File: src/rtl/reaction_time_counter.sv
// Millisecond reaction-time counter: 4-digit BCD elapsed time driven by the game's
// CounterFlag/ErrorFlag pair, with a one-cycle result pulse and a best-time register.
module reaction_time_counter #(
  parameter int TICK_DIV = 50000,
  parameter int TICK_W   = 16
) (
  input  logic        clk_50M,
  input  logic        clear,
  input  logic [1:0]  CounterFlag,
  input  logic        ErrorFlag,
  output logic [15:0] CounterOut,
  output logic        Overflow,
  output logic        Running,
  output logic        ResultValid,
  output logic [15:0] BestTime,
  output logic        BestValid
);

  typedef enum logic [1:0] {
    IDLE = 2'd0,
    RUN  = 2'd1,
    HOLD = 2'd2
  } state_t;

  localparam logic [TICK_W-1:0] TICK_LAST = TICK_W'(TICK_DIV - 1);
  localparam logic [1:0] FLAG_CLEAR = 2'b00;
  localparam logic [1:0] FLAG_STOP  = 2'b01;
  localparam logic [1:0] FLAG_RUN   = 2'b10;

  state_t            state;
  logic [1:0]        prev_flag;
  logic [TICK_W-1:0] prescaler;
  logic [15:0]       count_inc;
  logic              tick;
  logic              result_ok;

  // NOTE: every variable written in always_comb gets a default first, so no
  // path can leave it unassigned and infer a latch.
  always_comb begin : bcd_next
    logic carry;
    count_inc = CounterOut;
    carry     = 1'b1;
    for (int i = 0; i < 4; i++) begin
      if (carry) begin
        if (CounterOut[4*i +: 4] == 4'd9) begin
          count_inc[4*i +: 4] = 4'd0;
        end else begin
          count_inc[4*i +: 4] = CounterOut[4*i +: 4] + 4'd1;
          carry               = 1'b0;
        end
      end
    end
  end

  assign tick      = (prescaler == TICK_LAST);
  // Only a genuine 10 -> 01 stop with no foul and no saturation is a result.
  assign result_ok = (prev_flag == FLAG_RUN) && !ErrorFlag && !Overflow;
  assign Running   = (state == RUN);

  // NOTE: sequential state uses non-blocking assignments only, so every
  // right-hand side reads the value from before this clock edge.
  always_ff @(posedge clk_50M) begin
    if (clear) begin
      state       <= IDLE;
      prev_flag   <= FLAG_CLEAR;
      prescaler   <= '0;
      CounterOut  <= 16'h0000;
      Overflow    <= 1'b0;
      ResultValid <= 1'b0;
      BestTime    <= 16'h9999;
      BestValid   <= 1'b0;
    end else begin
      ResultValid <= 1'b0;
      prev_flag   <= CounterFlag;
      case (CounterFlag)
        FLAG_CLEAR: begin
          state      <= IDLE;
          prescaler  <= '0;
          CounterOut <= 16'h0000;
          Overflow   <= 1'b0;
        end
        FLAG_RUN: begin
          state <= RUN;
          if (prev_flag != FLAG_RUN) begin
            prescaler  <= '0;
            CounterOut <= 16'h0000;
            Overflow   <= 1'b0;
          end else if (tick) begin
            prescaler <= '0;
            if (CounterOut == 16'h9999) Overflow <= 1'b1;
            else                        CounterOut <= count_inc;
          end else begin
            prescaler <= prescaler + 1'b1;
          end
        end
        FLAG_STOP: begin
          state <= HOLD;
          if (result_ok) begin
            ResultValid <= 1'b1;
            if (CounterOut < BestTime) begin
              BestTime  <= CounterOut;
              BestValid <= 1'b1;
            end
          end
        end
        default: begin
          // Illegal 11 freezes like a stop but never reports a result.
          state <= HOLD;
        end
      endcase
    end
  end

endmodule

File: config.mk
export PLATFORM = asap7
export DESIGN_NAME = reaction_time_counter
export DESIGN_NICKNAME = d
export VERILOG_FILES = /design/src/rtl/reaction_time_counter.sv
export SDC_FILE = /design/constraint.sdc
export NUM_CORES = 1
export LEC_CHECK = 0
export ABC_AREA = 1
export BUFFER_PORTS_ARGS = -buffer_cell BUFx3_ASAP7_75t_R
export CAP_MARGIN = 20
export CORE_MARGIN = 1
export CORE_UTILIZATION = 60
export CORNER = BC
export CTS_CLUSTER_SIZE = 10
export DETAILED_ROUTE_END_ITERATION = 12
export GPL_ROUTABILITY_DRIVEN = 0
export GPL_TIMING_DRIVEN = 0
export PLACE_DENSITY = 0.84
export SLEW_MARGIN = 20
export SYNTH_ARGS = -nofsm -noshare
export SYNTH_HDL_FRONTEND = slang
export SYNTH_SLANG_ARGS = --single-unit
File: constraint.sdc
# times in ps, capacitances in fF
create_clock -name clk_50M -period 290 [get_ports clk_50M]
set_input_delay 87 -clock clk_50M [delete_from_list [all_inputs] [get_ports clk_50M]]
set_output_delay 87 -clock clk_50M [all_outputs]
set_load 10 [all_outputs]
==> results of run 1 <==
## cells by family after synthesis
| group | Yosys count | share of synthesized area |
|---|---|---|
| flip-flops | 54 | 0.3002 |
| AO/OA/AOI/OAI | 78 | 0.1662 |
| buffers and inverters | 82 | 0.09200 |
| adder cells (fa/ha/maj) | 3 | 0.007504 |
| XOR/XNOR | 21 | 0.06476 |
| AND/OR/NAND/NOR | 184 | 0.3694 |
## worst min path at each step
stage / from / end / slack [ps] / cells past startpoint
finish: prescaler[13] / prescaler[13] / 49 / 1
floorplan: prescaler[13] / prescaler[13] / 45 / 1
CTS: prescaler[13] / prescaler[13] / 49 / 1
global placement: BestValid / BestValid / 46 / 2
global route: CounterFlag[1] / state[0] / 48 / 2
detailed placement: prescaler[13] / prescaler[13] / 47 / 1
## power by group
| part | leakage (nW) | total, mW | switching (mW) | internal, mW |
|---|---|---|---|---|
| clock | 0.462 | 0.136 | 0.103 | 0.0336 |
| combinational | 31.0 | 0.0574 | 0.0388 | 0.0186 |
| sequential | 8.57 | 0.286 | 0.00328 | 0.283 |
## flip-flops by register name (all words and copies together) (netlist names)
name	cells
BestTime	16
CounterOut	16
prescaler	16
state	2
BestValid	1
Overflow	1
ResultValid	1
prev_flag	1
## Yosys cell counts (9+ instances only)
cell type / instances
INVx1_ASAP7_75t_R: 49
XOR2x2_ASAP7_75t_R: 14
AOI21x1_ASAP7_75t_R: 29
AND3x1_ASAP7_75t_R: 21
INVx2_ASAP7_75t_R: 11
OA21x2_ASAP7_75t_R: 10
OAI21x1_ASAP7_75t_R: 21
AO21x1_ASAP7_75t_R: 11
NOR2x2_ASAP7_75t_R: 9
AND2x2_ASAP7_75t_R: 14
DFFHQNx1_ASAP7_75t_R: 54
NOR2x1_ASAP7_75t_R: 48
NAND2x1_ASAP7_75t_R: 52
NAND3x1_ASAP7_75t_R: 16
## per-layer routing
metal / vias up / routed length, um
M6: 0 / 0
M7: - / 0
M1: 1416 / -
M4: 27 / 75
M2: 1820 / 342
M3: 130 / 424
M5: 0 / 20
## metrics by stage
step	util	total power [mW]	cells	cell area, um^2
3_5_place_dp	0.6785	0.3547	529	57.85
2_1_floorplan	-	0.3447	422	52.46
3_3_place_gp	0.6785	0.3541	529	57.85
6_report	0.6864	0.4800	537	58.52
5_1_grt	0.6864	0.4909	537	58.52
4_1_cts	0.6864	0.4813	537	58.52
## area by class of cell
| type | count | share of cell area |
|---|---|---|
| Buffer | 13 | 0.02267 |
| Clock buffer | 5 | 0.006228 |
| Clock inverter | 3 | 0.005232 |
| Inverter | 69 | 0.05979 |
| Multi-Input combinational cell | 286 | 0.5448 |
| Sequential cell | 54 | 0.2691 |
| Tap cell | 68 | 0.03388 |
| Timing Repair Buffer | 39 | 0.05830 |
==> qor.json, run 1 <==
{
  "outcome": {
    "outcome": "completed"
  },
  "cells_and_area": {
    "num_antenna_cells": 0,
    "mostFrequentLayoutCell": "DFFHQNx1_ASAP7_75t_R",
    "drive_gt1_frac": 0.3284,
    "final_net_count": 473,
    "multi_input_combinational_cell_area_um2": 31.89,
    "area_delta_synth_final_pct": 11.56,
    "regArea_um2": 15.75,
    "mostFrequentLayoutCells": "54 x DFFHQNx1_ASAP7_75t_R, 52 x NAND2x1_ASAP7_75t_R, 49 x INVx1_ASAP7_75t_R",
    "layout.filler_cells": 483
  },
  "floorplan": {
    "chipHeight_um": 11.35,
    "die_width_um": 11.35,
    "fp.coreArea_um2": 85.26,
    "floorplan.initialDensity": 0.6153,
    "fp-row-count": 34,
    "num_io_pins": 41,
    "floorplan.die_area_um2": 128.8
  },
  "worst_setup_path": {
    "max_stage_delay_ps": 55,
    "timing.critical_path.from": "CounterOut[9]",
    "path_delay_family": "flip-flops",
    "critPathArrivalTime_ps": 154,
    "path_depth": 2,
    "startpoint_type": "flip-flop",
    "r2r-start": "CounterOut[5]",
    "reg2reg_slack_ps": 64,
    "cpMaxStageDelayCell": "DFFHQNx1_ASAP7_75t_R",
    "worstSetupPathType": "flip-flop to output pin",
    "series_of_cell_instances_along_the_critical_path": "INVx1, BUFx3",
    "cp_data_required_time_ps": 203,
    "critical_path_buf_inv_count": 2,
    "worst_r2r_path_depth": 10,
    "cp-endpoint": "CounterOut[9]",
    "critical_path.endpoint_type": "output pin",
    "cp_max_fo": 5,
    "timing.rr.end": "BestTime[13]"
  },
  "sta": {
    "fin_tns_setup_ps": 0,
    "drv_slew": 0,
    "timing.hold.ws_ps": 49.15,
    "unrepaired_setup_endpoints_after_global_routing": "no",
    "skew_final_ps": 5.880,
    "final_min_period_over_clock_period": 0.8295,
    "final_number_of_setup_violating_endpoints": 0,
    "post-route-min-period_ps": 240.6,
    "finalWorstSetupSlack_ps": 49.43,
    "worst-slew-pin-transition_ps": 60.59,
    "report.final.hold_viol_count": 0,
    "fmax_ghz": 4.157,
    "max_slew_margin": 0.8107
  },
  "cts": {
    "path_clk_slew_ps": 41,
    "post_cts_resized": 0,
    "cts-htree-levels": 2,
    "cts_tree": "done",
    "postCtsSetupRepairBufs": 0,
    "cts-buffers-inserted": 5,
    "insertion_delay_ps": 46,
    "cts.hold.buffers_added": 0,
    "cts.path.max_buffers": 2,
    "cts-root-buf": "BUFx2_ASAP7_75t_R",
    "numClockSinks": 54
  },
  "synthesis": {
    "synth-seq-cells": 54,
    "async_flop_share": 0,
    "synthDominantAreaCellType": "DFFHQNx1_ASAP7_75t_R",
    "postSynthNetCount": 427,
    "synth_top_cells_by_area": "DFFHQNx1_ASAP7_75t_R 30%, NAND2x1_ASAP7_75t_R 8.7%, NOR2x1_ASAP7_75t_R 8.0%",
    "synth.distinct_cells": 38,
    "netlist.area_leader.share": 0.3002,
    "top_flip_flop_cell_by_instance_count_after_synthesis": "DFFHQNx1_ASAP7_75t_R",
    "post_synth_design_cell_area_um2": 52.46,
    "yosysWarningCount": 1,
    "synth_sequential_area_ratio": 0.3002,
    "netlist_instances": 422,
    "mean_post_synth_cell_area_um2": 0.1243
  },
  "routing": {
    "routed_via_density": 6.318,
    "postRouteAntennaNets": 0,
    "first_iter_violations": 31,
    "final_routed_wirelength_um": 863,
    "route.detailed.drc": 0,
    "wl_per_cell_um": 1.607,
    "vias": 3393,
    "drt_first_pass_iters": 3
  },
  "global_route": {
    "gr-max-usage-layer": "M2",
    "global_route.usage.m2": 0.2009,
    "grt_max_degree": 19,
    "wire_length_of_the_first_global_routing_pass_um": 1495,
    "grt_usage": 0.08938,
    "grt_overflow_total": 0,
    "grt_pass1_vias": 3374,
    "gr-usage-m4": 0.02409,
    "grt_util_m3": 0.1890
  },
  "worst_hold_path": {
    "type_of_the_most_critical_hold_path": "flip-flop to flip-flop"
  },
  "power": {
    "max-vdd-ir-drop_mv": 3.284,
    "power.static_leakage_nw": 40.05,
    "pwr_density_cell_mw_per_mm2": 8202
  },
  "job": {
    "max-cap-violations": 0
  },
  "place": {
    "dpl_worst_slack_ps": 22.60,
    "port-buffer-count": 39,
    "detailed_place_hpwl_um": 698.4
  }
}
Power figures use the tool's default switching activity.
==> run 2, diff against run 1 <==
--- a/config.mk
+++ b/config.mk
@@ -9,13 +9,13 @@
 export BUFFER_PORTS_ARGS = -buffer_cell BUFx3_ASAP7_75t_R
 export CAP_MARGIN = 20
 export CORE_MARGIN = 1
-export CORE_UTILIZATION = 60
+export CORE_UTILIZATION = 54
 export CORNER = BC
 export CTS_CLUSTER_SIZE = 10
 export DETAILED_ROUTE_END_ITERATION = 12
 export GPL_ROUTABILITY_DRIVEN = 0
 export GPL_TIMING_DRIVEN = 0
-export PLACE_DENSITY = 0.84
+export PLACE_DENSITY = 0.8
 export SLEW_MARGIN = 20
 export SYNTH_ARGS = -nofsm -noshare
 export SYNTH_HDL_FRONTEND = slang
==> constraint.sdc (replaced) <==
# times in ps, capacitances in fF
create_clock -name clk_50M -period 210 [get_ports clk_50M]
set_input_delay 63 -clock clk_50M [delete_from_list [all_inputs] [get_ports clk_50M]]
set_output_delay 63 -clock clk_50M [all_outputs]
set_load 10 [all_outputs]
==> qor.json, run 2 (synthesized netlist as in run 1, its figures left out) <==
{
  "outcome": {
    "outcome": "finished with violations",
    "violations": "setup timing"
  },
  "floorplan": {
    "floorplan.initialDensity": {"value": 0.5491, "change": "-0.06611"},
    "fp.coreArea": {"value": 95.53, "unit": "um^2", "change": "+12%"},
    "num_io_pins": {"value": 41, "change": "unchanged"},
    "floorplan.die_area": {"value": 140.6, "unit": "um^2", "change": "+9.1%"},
    "chipHeight": {"value": 11.86, "unit": "um", "change": "+4.5%"},
    "fp-row-count": {"value": 36, "change": "+5.9%"},
    "die_width": {"value": 11.86, "unit": "um", "change": "+4.5%"}
  },
  "sta": {
    "drv_slew": {"value": 0, "change": "unchanged"},
    "post-route-min-period_ps": 211.7,
    "unrepaired_setup_endpoints_after_global_routing": "yes",
    "fin_tns_setup": {"value": -2.721, "unit": "ps", "change": "-2.721 ps"},
    "final_number_of_setup_violating_endpoints": {"value": 3, "change": "+3"},
    "fmax_ghz": 4.724,
    "finalWorstSetupSlack": {"value": -1.705, "unit": "ps", "change": "-51.14 ps"},
    "report.final.hold_viol_count": {"value": 0, "change": "unchanged"},
    "worst-slew-pin-transition": {"value": 56.51, "unit": "ps", "change": "-4.075 ps"},
    "max_slew_margin": {"value": 0.8234, "change": "+0.01274"},
    "final_min_period_over_clock_period": 1.008,
    "skew_final": {"value": 4.364, "unit": "ps", "change": "-1.516 ps"}
  },
  "worst_setup_path": {
    "critical_path.endpoint_type": "flip-flop",
    "timing.critical_path.from": "CounterOut[5]",
    "timing.rr.end": "BestTime[14]",
    "cp_data_required_time": {"value": 245, "unit": "ps", "change": "+41 ps"},
    "critPathArrivalTime": {"value": 246, "unit": "ps", "change": "+93 ps"},
    "cp-endpoint": "BestTime[14]",
    "r2r-start": "CounterOut[5]",
    "cp_max_fo": {"value": 7, "change": "+2"},
    "worstSetupPathType": "flip-flop to flip-flop",
    "worst_r2r_path_depth": {"value": 11, "change": "+1"},
    "startpoint_type": "flip-flop",
    "reg2reg_slack": {"value": -2, "unit": "ps", "change": "-66 ps"}
  },
  "place": {
    "detailed_place_hpwl": {"value": 690.5, "unit": "um", "change": "-1.1%"},
    "port-buffer-count": {"value": 39, "change": "unchanged"},
    "dp.cells": {"value": 533, "change": "+0.76%"}
  },
  "power": {
    "share_comb_of_total_power": {"value": 0.117, "change": "-0.003"},
    "max-vdd-ir-drop": {"value": 4.349, "unit": "mV", "change": "+32%"},
    "seq_power_share": {"value": 0.523, "change": "-0.074"},
    "internal_power": {"value": 0.5630, "unit": "mW", "change": "+68%"},
    "clockPowerShare": {"value": 0.359, "change": "+0.075"},
    "post-layout-total-power": {"value": 0.7552, "unit": "mW", "change": "+57%"},
    "power.switching_fraction": {"value": 0.2544, "change": "-0.04699"},
    "power.static_leakage": {"value": 48.98, "unit": "nW", "change": "+22%"},
    "netSwitchingPower": {"value": 0.1921, "unit": "mW", "change": "+33%"},
    "pwr_density_cell": {"value": 11670, "unit": "mW/mm^2", "change": "+42%"}
  },
  "routing": {
    "route.detailed.drc": {"value": 0, "change": "unchanged"},
    "vias": {"value": 3646, "change": "+7.5%"},
    "routed_via_density": {"value": 6.222, "change": "-1.5%"},
    "postRouteAntennaNets": {"value": 0, "change": "unchanged"},
    "wl_per_cell": {"value": 1.633, "unit": "um", "change": "+1.6%"},
    "final_routed_wirelength": {"value": 957, "unit": "um", "change": "+11%"},
    "first_iter_violations": {"value": 50, "change": "+61%"},
    "drt_first_pass_iters": {"value": 4, "change": "+1"}
  },
  "cts": {
    "cts-htree-levels": {"value": 2, "change": "unchanged"},
    "cts_tree": "done",
    "cts-root-buf": "BUFx2_ASAP7_75t_R",
    "cts-buffers-inserted": {"value": 5, "change": "unchanged"},
    "cts.path.max_buffers": {"value": 2, "change": "unchanged"},
    "numClockSinks": {"value": 54, "change": "unchanged"},
    "path_clk_slew": {"value": 37, "unit": "ps", "change": "-4 ps"},
    "insertion_delay": {"value": 45, "unit": "ps", "change": "about the same"}
  },
  "global_route": {
    "grt_usage": {"value": 0.08188, "change": "-0.007500"},
    "wire_length_of_the_first_global_routing_pass": {"value": 1483, "unit": "um", "change": "-0.80%"},
    "grt_max_degree": {"value": 17, "change": "-2"},
    "grt_pass1_vias": {"value": 3346, "change": "-0.83%"},
    "grt_overflow_total": {"value": 0, "change": "unchanged"}
  },
  "cells_and_area": {
    "mostFrequentLayoutCell": "BUFx3_ASAP7_75t_R",
    "final_net_count": {"value": 518, "change": "+9.5%"},
    "multi_input_combinational_cell_area": {"value": 32.38, "unit": "um^2", "change": "+1.6%"},
    "regArea": {"value": 15.91, "unit": "um^2", "change": "+1.0%"},
    "mostFrequentLayoutCells": "76 x BUFx3_ASAP7_75t_R, 50 x NAND2x1_ASAP7_75t_R, 46 x NOR2x1_ASAP7_75t_R",
    "num_antenna_cells": {"value": 0, "change": "unchanged"},
    "drive_gt1_frac": {"value": 0.4339, "change": "+0.1055"},
    "area_delta_synth_final_pct": 23.32,
    "largestRegisters": "BestTime (16), CounterOut (16), prescaler (16)",
    "layout.filler_cells": {"value": 495, "change": "+2.5%"},
    "layoutNonFillerInstCount": {"value": 586, "change": "+9.1%"}
  },
  "job": {
    "max-cap-violations": {"value": 0, "change": "unchanged"}
  },
  "worst_hold_path": {
    "type_of_the_most_critical_hold_path": "input port to flip-flop"
  }
}
-- run 2: layout make-up --
type                            instances  area share
Timing Repair Buffer                   83      0.1195
Inverter                               69     0.06243
Tap cell                               72     0.03245
Multi-Input combinational cell        286      0.5006
Sequential cell                        54      0.2459
Buffer                                 13     0.02051
Timing Repair inverter                  1   0.0009015
Clock buffer                            8     0.01780
-- run 2: routing by layer --
| layer | track usage | up-vias | part of all wire | wire [um] |
|---|---|---|---|---|
| M6 | 0 | 0 | 0 | 0 |
| M7 | 0 | - | 0 | 0 |
| M4 | 0.02384 | 20 | 0.074 | 71 |
| M3 | 0.1627 | 150 | 0.49 | 467 |
| M2 | 0.1925 | 1971 | 0.41 | 394 |
| M1 | - | 1505 | - | - |
| M5 | 0.01988 | 0 | 0.025 | 24 |
-- run 2: how the worst min path moves through the flow --
stage	slack [ps]	end	cells after the start	startpoint
global placement	46	BestValid	2	BestValid
floorplan	45	prescaler[13]	1	prescaler[13]
detailed placement	47	prescaler[13]	1	prescaler[13]
global route	26	state[0]	2	CounterFlag[1]
finish	30	state[0]	2	CounterFlag[1]
CTS	28	state[0]	2	CounterFlag[1]
-- run 2: power groups by stage --
| stage | Combinational [mW] | Clock, mW | Sequential, mW |
|---|---|---|---|
| floorplan | 0.0671 | 0 | 0.410 |
| global placement | 0.0813 | 0 | 0.410 |
| detailed placement | 0.0816 | 0 | 0.410 |
| CTS | 0.0840 | 0.273 | 0.395 |
| global route | 0.0917 | 0.284 | 0.396 |
| finish | 0.0887 | 0.271 | 0.395 |
-- run 2: worst max-delay path, stage by stage, from the launching register on --
cell and delay (ps):
DFFHQNx2_ASAP7_75t_R 58, INVx3_ASAP7_75t_R 16, NOR2x1_ASAP7_75t_R 11, AOI21x1_ASAP7_75t_R 12, AOI21x1_ASAP7_75t_R 9, OAI21x1_ASAP7_75t_R 9, AOI21x1_ASAP7_75t_R 10, OAI21x1_ASAP7_75t_R 12
BUFx6f_ASAP7_75t_R 17, BUFx6f_ASAP7_75t_R 17, OAI21x1_ASAP7_75t_R 11, NOR2x2_ASAP7_75t_R 8
-- run 2: per-stage QoR --
| step | hold WS, ps | instance area (um^2) | setup slack (ps) | util |
|---|---|---|---|---|
| floorplan | 44.57 | 53.01 | 0.1780 | - |
| CTS | 28.14 | 60.89 | -1.825 | 0.6374 |
| global placement | 46.15 | 58.52 | -36.35 | 0.6126 |
| detailed placement | 46.76 | 58.52 | -37.56 | 0.6126 |
| global route | 26.19 | 64.69 | -5.797 | 0.6772 |
| finish | 29.72 | 64.69 | -1.705 | 0.6772 |
-- run 2: timing repair --
action,in CTS,in global routing
gates cloned,0,3
hold endpoints to repair,0,0
pin swaps,6,9
gates resized for setup,10,22
setup endpoints to repair,32,42
hold buffers,0,0
setup buffers,11,31
==> run 3, diff against run 2 <==
--- a/config.mk
+++ b/config.mk
@@ -5,11 +5,10 @@
 export SDC_FILE = /design/constraint.sdc
 export NUM_CORES = 1
 export LEC_CHECK = 0
-export ABC_AREA = 1
 export BUFFER_PORTS_ARGS = -buffer_cell BUFx3_ASAP7_75t_R
 export CAP_MARGIN = 20
 export CORE_MARGIN = 1
-export CORE_UTILIZATION = 54
+export CORE_UTILIZATION = 53
 export CORNER = BC
 export CTS_CLUSTER_SIZE = 10
 export DETAILED_ROUTE_END_ITERATION = 12
==> qor.json, run 3 <==
{
  "synthesis": {
    "top_flip_flop_cell_by_instance_count_after_synthesis": "DFFHQNx1_ASAP7_75t_R",
    "async_flop_share": {"value": 0, "change": "unchanged"},
    "synth-seq-cells": {"value": 54, "change": "unchanged"},
    "yosysMostFrequentCell": "DFFHQNx1_ASAP7_75t_R",
    "yosysWarningCount": {"value": 1, "change": "unchanged"},
    "yosys-top-cells-count": "54 x DFFHQNx1_ASAP7_75t_R, 45 x INVx1_ASAP7_75t_R, 31 x OR3x1_ASAP7_75t_R",
    "postSynthNetCount": {"value": 345, "change": "-19%"},
    "netlist.area_leader.share": {"value": 0.3641, "change": "+0.06396"},
    "post_synth_design_cell_area": {"value": 43.24, "unit": "um^2", "change": "-18%"},
    "synth_sequential_area_ratio": {"value": 0.3641, "change": "+0.06396"},
    "synth_top_cells_by_area": "DFFHQNx1_ASAP7_75t_R 36%, OR3x1_ASAP7_75t_R 6.3%, XNOR2x2_ASAP7_75t_R 5.9%",
    "synth.distinct_cells": {"value": 36, "change": "-5.3%"},
    "synthDominantAreaCellType": "DFFHQNx1_ASAP7_75t_R",
    "mean_post_synth_cell_area": {"value": 0.1272, "unit": "um^2", "change": "+2.3%"},
    "netlist_instances": {"value": 340, "change": "-19%"}
  },
  "sta": {
    "fmax": {"value": 4.093, "unit": "GHz", "change": "-13%"},
    "post-route-min-period": {"value": 244.3, "unit": "ps", "change": "+32.64 ps"},
    "finalWorstSetupSlack": {"value": -34.35, "unit": "ps", "change": "-32.64 ps"},
    "final_number_of_setup_violating_endpoints": {"value": 41, "change": "+38"},
    "report.final.hold_viol_count": {"value": 0, "change": "unchanged"},
    "max_slew_margin": {"value": 0.8255, "change": "+0.002077"},
    "unrepaired_setup_endpoints_after_global_routing": "yes",
    "worst-slew-pin-transition": {"value": 55.85, "unit": "ps", "change": "-0.6646 ps"},
    "skew_final": {"value": 4.968, "unit": "ps", "change": "+0.6034 ps"},
    "drv_slew": {"value": 0, "change": "unchanged"},
    "final_min_period_over_clock_period": {"value": 1.164, "change": "+0.1554"},
    "timing.hold.ws": {"value": 28.36, "unit": "ps", "change": "-1.365 ps"}
  },
  "worst_setup_path": {
    "timing.rr.end": "BestTime[14]",
    "startpoint_type": "flip-flop",
    "critPathArrivalTime": {"value": 280, "unit": "ps", "change": "+33 ps"},
    "cp_max_fo": {"value": 5, "change": "-2"},
    "worst_r2r_path_depth": {"value": 8, "change": "-3"},
    "r2r-start": "BestTime[7]",
    "worstSetupPathType": "flip-flop to flip-flop",
    "cp_data_required_time": {"value": 245, "unit": "ps", "change": "about the same"},
    "max_stage_delay": {"value": 50, "unit": "ps", "change": "-8 ps"},
    "series_of_cell_instances_along_the_critical_path": "XNOR2x2, OA211x2, OA211x2, AO221x1, AO221x2, BUFx6f, NAND2x1, OA211x2",
    "cp_common_cell": "OA211x2_ASAP7_75t_R",
    "critical_path_buf_inv_count": {"value": 1, "change": "-2"},
    "reg2reg_slack": {"value": -34, "unit": "ps", "change": "-33 ps"},
    "critical_path.endpoint_type": "flip-flop",
    "cpMaxStageDelayCell": "DFFHQNx1_ASAP7_75t_R",
    "path_delay_family": "compound AO/OA/AOI/OAI gates"
  },
  "routing": {
    "wl_per_cell": {"value": 1.937, "unit": "um", "change": "+19%"},
    "first_iter_violations": {"value": 52, "change": "+4.0%"},
    "postRouteAntennaNets": {"value": 0, "change": "unchanged"},
    "vias": {"value": 3572, "change": "-2.0%"},
    "drt_first_pass_iters": {"value": 2, "change": "-2"},
    "final_routed_wirelength": {"value": 984, "unit": "um", "change": "+2.8%"},
    "routed_via_density": {"value": 7.031, "change": "+13%"},
    "route.detailed.drc": {"value": 0, "change": "unchanged"}
  },
  "outcome": {
    "violations": "setup timing",
    "outcome": "finished with violations"
  },
  "cts": {
    "numClockSinks": {"value": 54, "change": "unchanged"},
    "cts.path.max_buffers": {"value": 2, "change": "unchanged"},
    "cts-buffers-inserted": {"value": 5, "change": "unchanged"},
    "path_clk_slew": {"value": 37, "unit": "ps", "change": "about the same"},
    "insertion_delay": {"value": 44, "unit": "ps", "change": "about the same"},
    "cts_tree": "done",
    "cts-htree-levels": {"value": 2, "change": "unchanged"},
    "cts-root-buf": "BUFx2_ASAP7_75t_R"
  },
  "worst_hold_path": {
    "hold_critical_path_depth": {"value": 2, "change": "unchanged"},
    "type_of_the_most_critical_hold_path": "input port to flip-flop",
    "hold_path_end": "state[0]",
    "holdCritStartpoint": "CounterFlag[1]"
  },
  "power": {
    "share_comb_of_total_power": {"value": 0.117, "change": "about the same"},
    "power.static_leakage": {"value": 46.15, "unit": "nW", "change": "-5.8%"},
    "internal_power": {"value": 0.5104, "unit": "mW", "change": "-9.3%"},
    "pwr_density_cell": {"value": 12130, "unit": "mW/mm^2", "change": "+3.9%"},
    "netSwitchingPower": {"value": 0.1788, "unit": "mW", "change": "-6.9%"},
    "seq_power_share": {"value": 0.577, "change": "+0.054"},
    "clockPowerShare": {"value": 0.305, "change": "-0.054"},
    "max-vdd-ir-drop": {"value": 4.878, "unit": "mV", "change": "+12%"},
    "power.switching_fraction": {"value": 0.2594, "change": "+0.005027"}
  },
  "place": {
    "port-buffer-count": {"value": 38, "change": "-2.6%"},
    "placement.cell_area": {"value": 49.30, "unit": "um^2", "change": "-16%"},
    "dp.cells": {"value": 444, "change": "-17%"},
    "detailed_place_hpwl": {"value": 637.1, "unit": "um", "change": "-7.7%"}
  },
  "cells_and_area": {
    "drive_gt1_frac": {"value": 0.5294, "change": "+0.09556"},
    "largestRegisters": "BestTime (16), CounterOut (16), prescaler (16)",
    "layoutNonFillerInstCount": {"value": 508, "change": "-13%"},
    "num_antenna_cells": {"value": 0, "change": "unchanged"},
    "final_net_count": {"value": 446, "change": "-14%"},
    "mostFrequentLayoutCell": "BUFx3_ASAP7_75t_R",
    "mostFrequentLayoutCells": "79 x BUFx3_ASAP7_75t_R, 46 x DFFHQNx1_ASAP7_75t_R, 31 x OR3x1_ASAP7_75t_R",
    "final_area": {"value": 56.83, "unit": "um^2", "change": "-12%"},
    "area_delta_synth_final_pct": 31.42
  },
  "global_route": {
    "grt_usage": {"value": 0.09237, "change": "+0.01049"},
    "grt_pass1_vias": {"value": 3105, "change": "-7.2%"},
    "grt_overflow_total": {"value": 0, "change": "unchanged"},
    "wire_length_of_the_first_global_routing_pass": {"value": 1472, "unit": "um", "change": "-0.74%"},
    "grt_max_degree": {"value": 16, "change": "-1"}
  },
  "floorplan": {
    "fp.coreArea": {"value": 79.87, "unit": "um^2", "change": "-16%"},
    "num_io_pins": {"value": 41, "change": "unchanged"},
    "fp-row-count": {"value": 33, "change": "-8.3%"},
    "chipHeight": {"value": 11.03, "unit": "um", "change": "-7.0%"},
    "floorplan.initialDensity": {"value": 0.5414, "change": "-0.007711"},
    "die_width": {"value": 11.03, "unit": "um", "change": "-7.0%"},
    "floorplan.die_area": {"value": 121.7, "unit": "um^2", "change": "-13%"}
  },
  "job": {
    "max-cap-violations": {"value": 0, "change": "unchanged"}
  }
}
run 3: cell types whose count changed after synthesis, sizes merged, moves of 14 or more:
cell   before  now
AOI21      29    5
INV        69   47
NAND2      57   21
NOR2       57   11
NAND3      18    2
OA211       2   16
OR3         1   33
run 3: area by class of cell:
type / count / area, um^2
Buffer: 13 / 1.487
Clock buffer: 8 / 0.7873
Fill cell: 381 / 23.04
Inverter: 47 / 2.581
Multi-Input combinational cell: 225 / 24.96
Sequential cell: 54 / 15.86
Tap cell: 66 / 1.925
Timing Repair Buffer: 95 / 9.229
run 3: logic make-up (layout without fill, tap and decap cells):
logic type,Yosys count,count (layout),synth area share
AO/OA/AOI/OAI,73,73,0.1966
XOR/XNOR,20,20,0.07417
buffers and inverters,61,163,0.08024
flip-flops,54,54,0.3641
AND/OR/NAND/NOR,132,132,0.2849
run 3: power by group through the flow:
stage               Clock (mW)  Combinational [mW]  Sequential, mW
floorplan                    0              0.0555           0.412
global route             0.219              0.0831           0.399
detailed placement           0              0.0673           0.413
CTS                      0.208              0.0757           0.398
finish                   0.211              0.0807           0.398
global placement             0              0.0667           0.413
run 3: what timing repair did:
item                                   CTS  global route
gates cloned                             3             0
pin swaps                               43            45
setup endpoints to repair               43            51
hold buffers                             0             0
gates resized for setup                 25            28
setup buffers                           24            33
endpoints found under the hold margin    0             0
run 3: routing by layer:
layer	GRT usage	wire length, um	vias to the layer above	part of all wire
M1	-	-	1376	-
M2	0.2058	364	1965	0.37
M3	0.2004	520	202	0.53
M4	0.02168	81	29	0.082
M5	0.01706	18	0	0.018
M6	0	0	0	0
M7	0	0	-	0
run 3: worst max path at each step:
stage / slack, ps / startpoint / endpoint / cells after the start
6_report: -34 / BestTime[7] / BestTime[14] / 8
4_1_cts: -38 / prescaler[0] / prescaler[11] / 9
3_5_place_dp: -56 / prescaler[0] / CounterOut[11] / 9
3_3_place_gp: -55 / prescaler[0] / CounterOut[11] / 9
5_1_grt: -40 / BestTime[7] / BestTime[14] / 8
2_1_floorplan: -48 / prescaler[0] / CounterOut[11] / 9
run 3: per-stage QoR:
stage	utilization	power [mW]	setup WS (ps)	setup TNS [ps]
floorplan	-	0.4679	-47.57	-881.9
global route	0.7116	0.7011	-40.09	-1228
global placement	0.6172	0.4797	-55.24	-1355
CTS	0.6698	0.6818	-38.44	-1152
finish	0.7116	0.6892	-34.35	-1004
detailed placement	0.6172	0.4803	-55.52	-1401
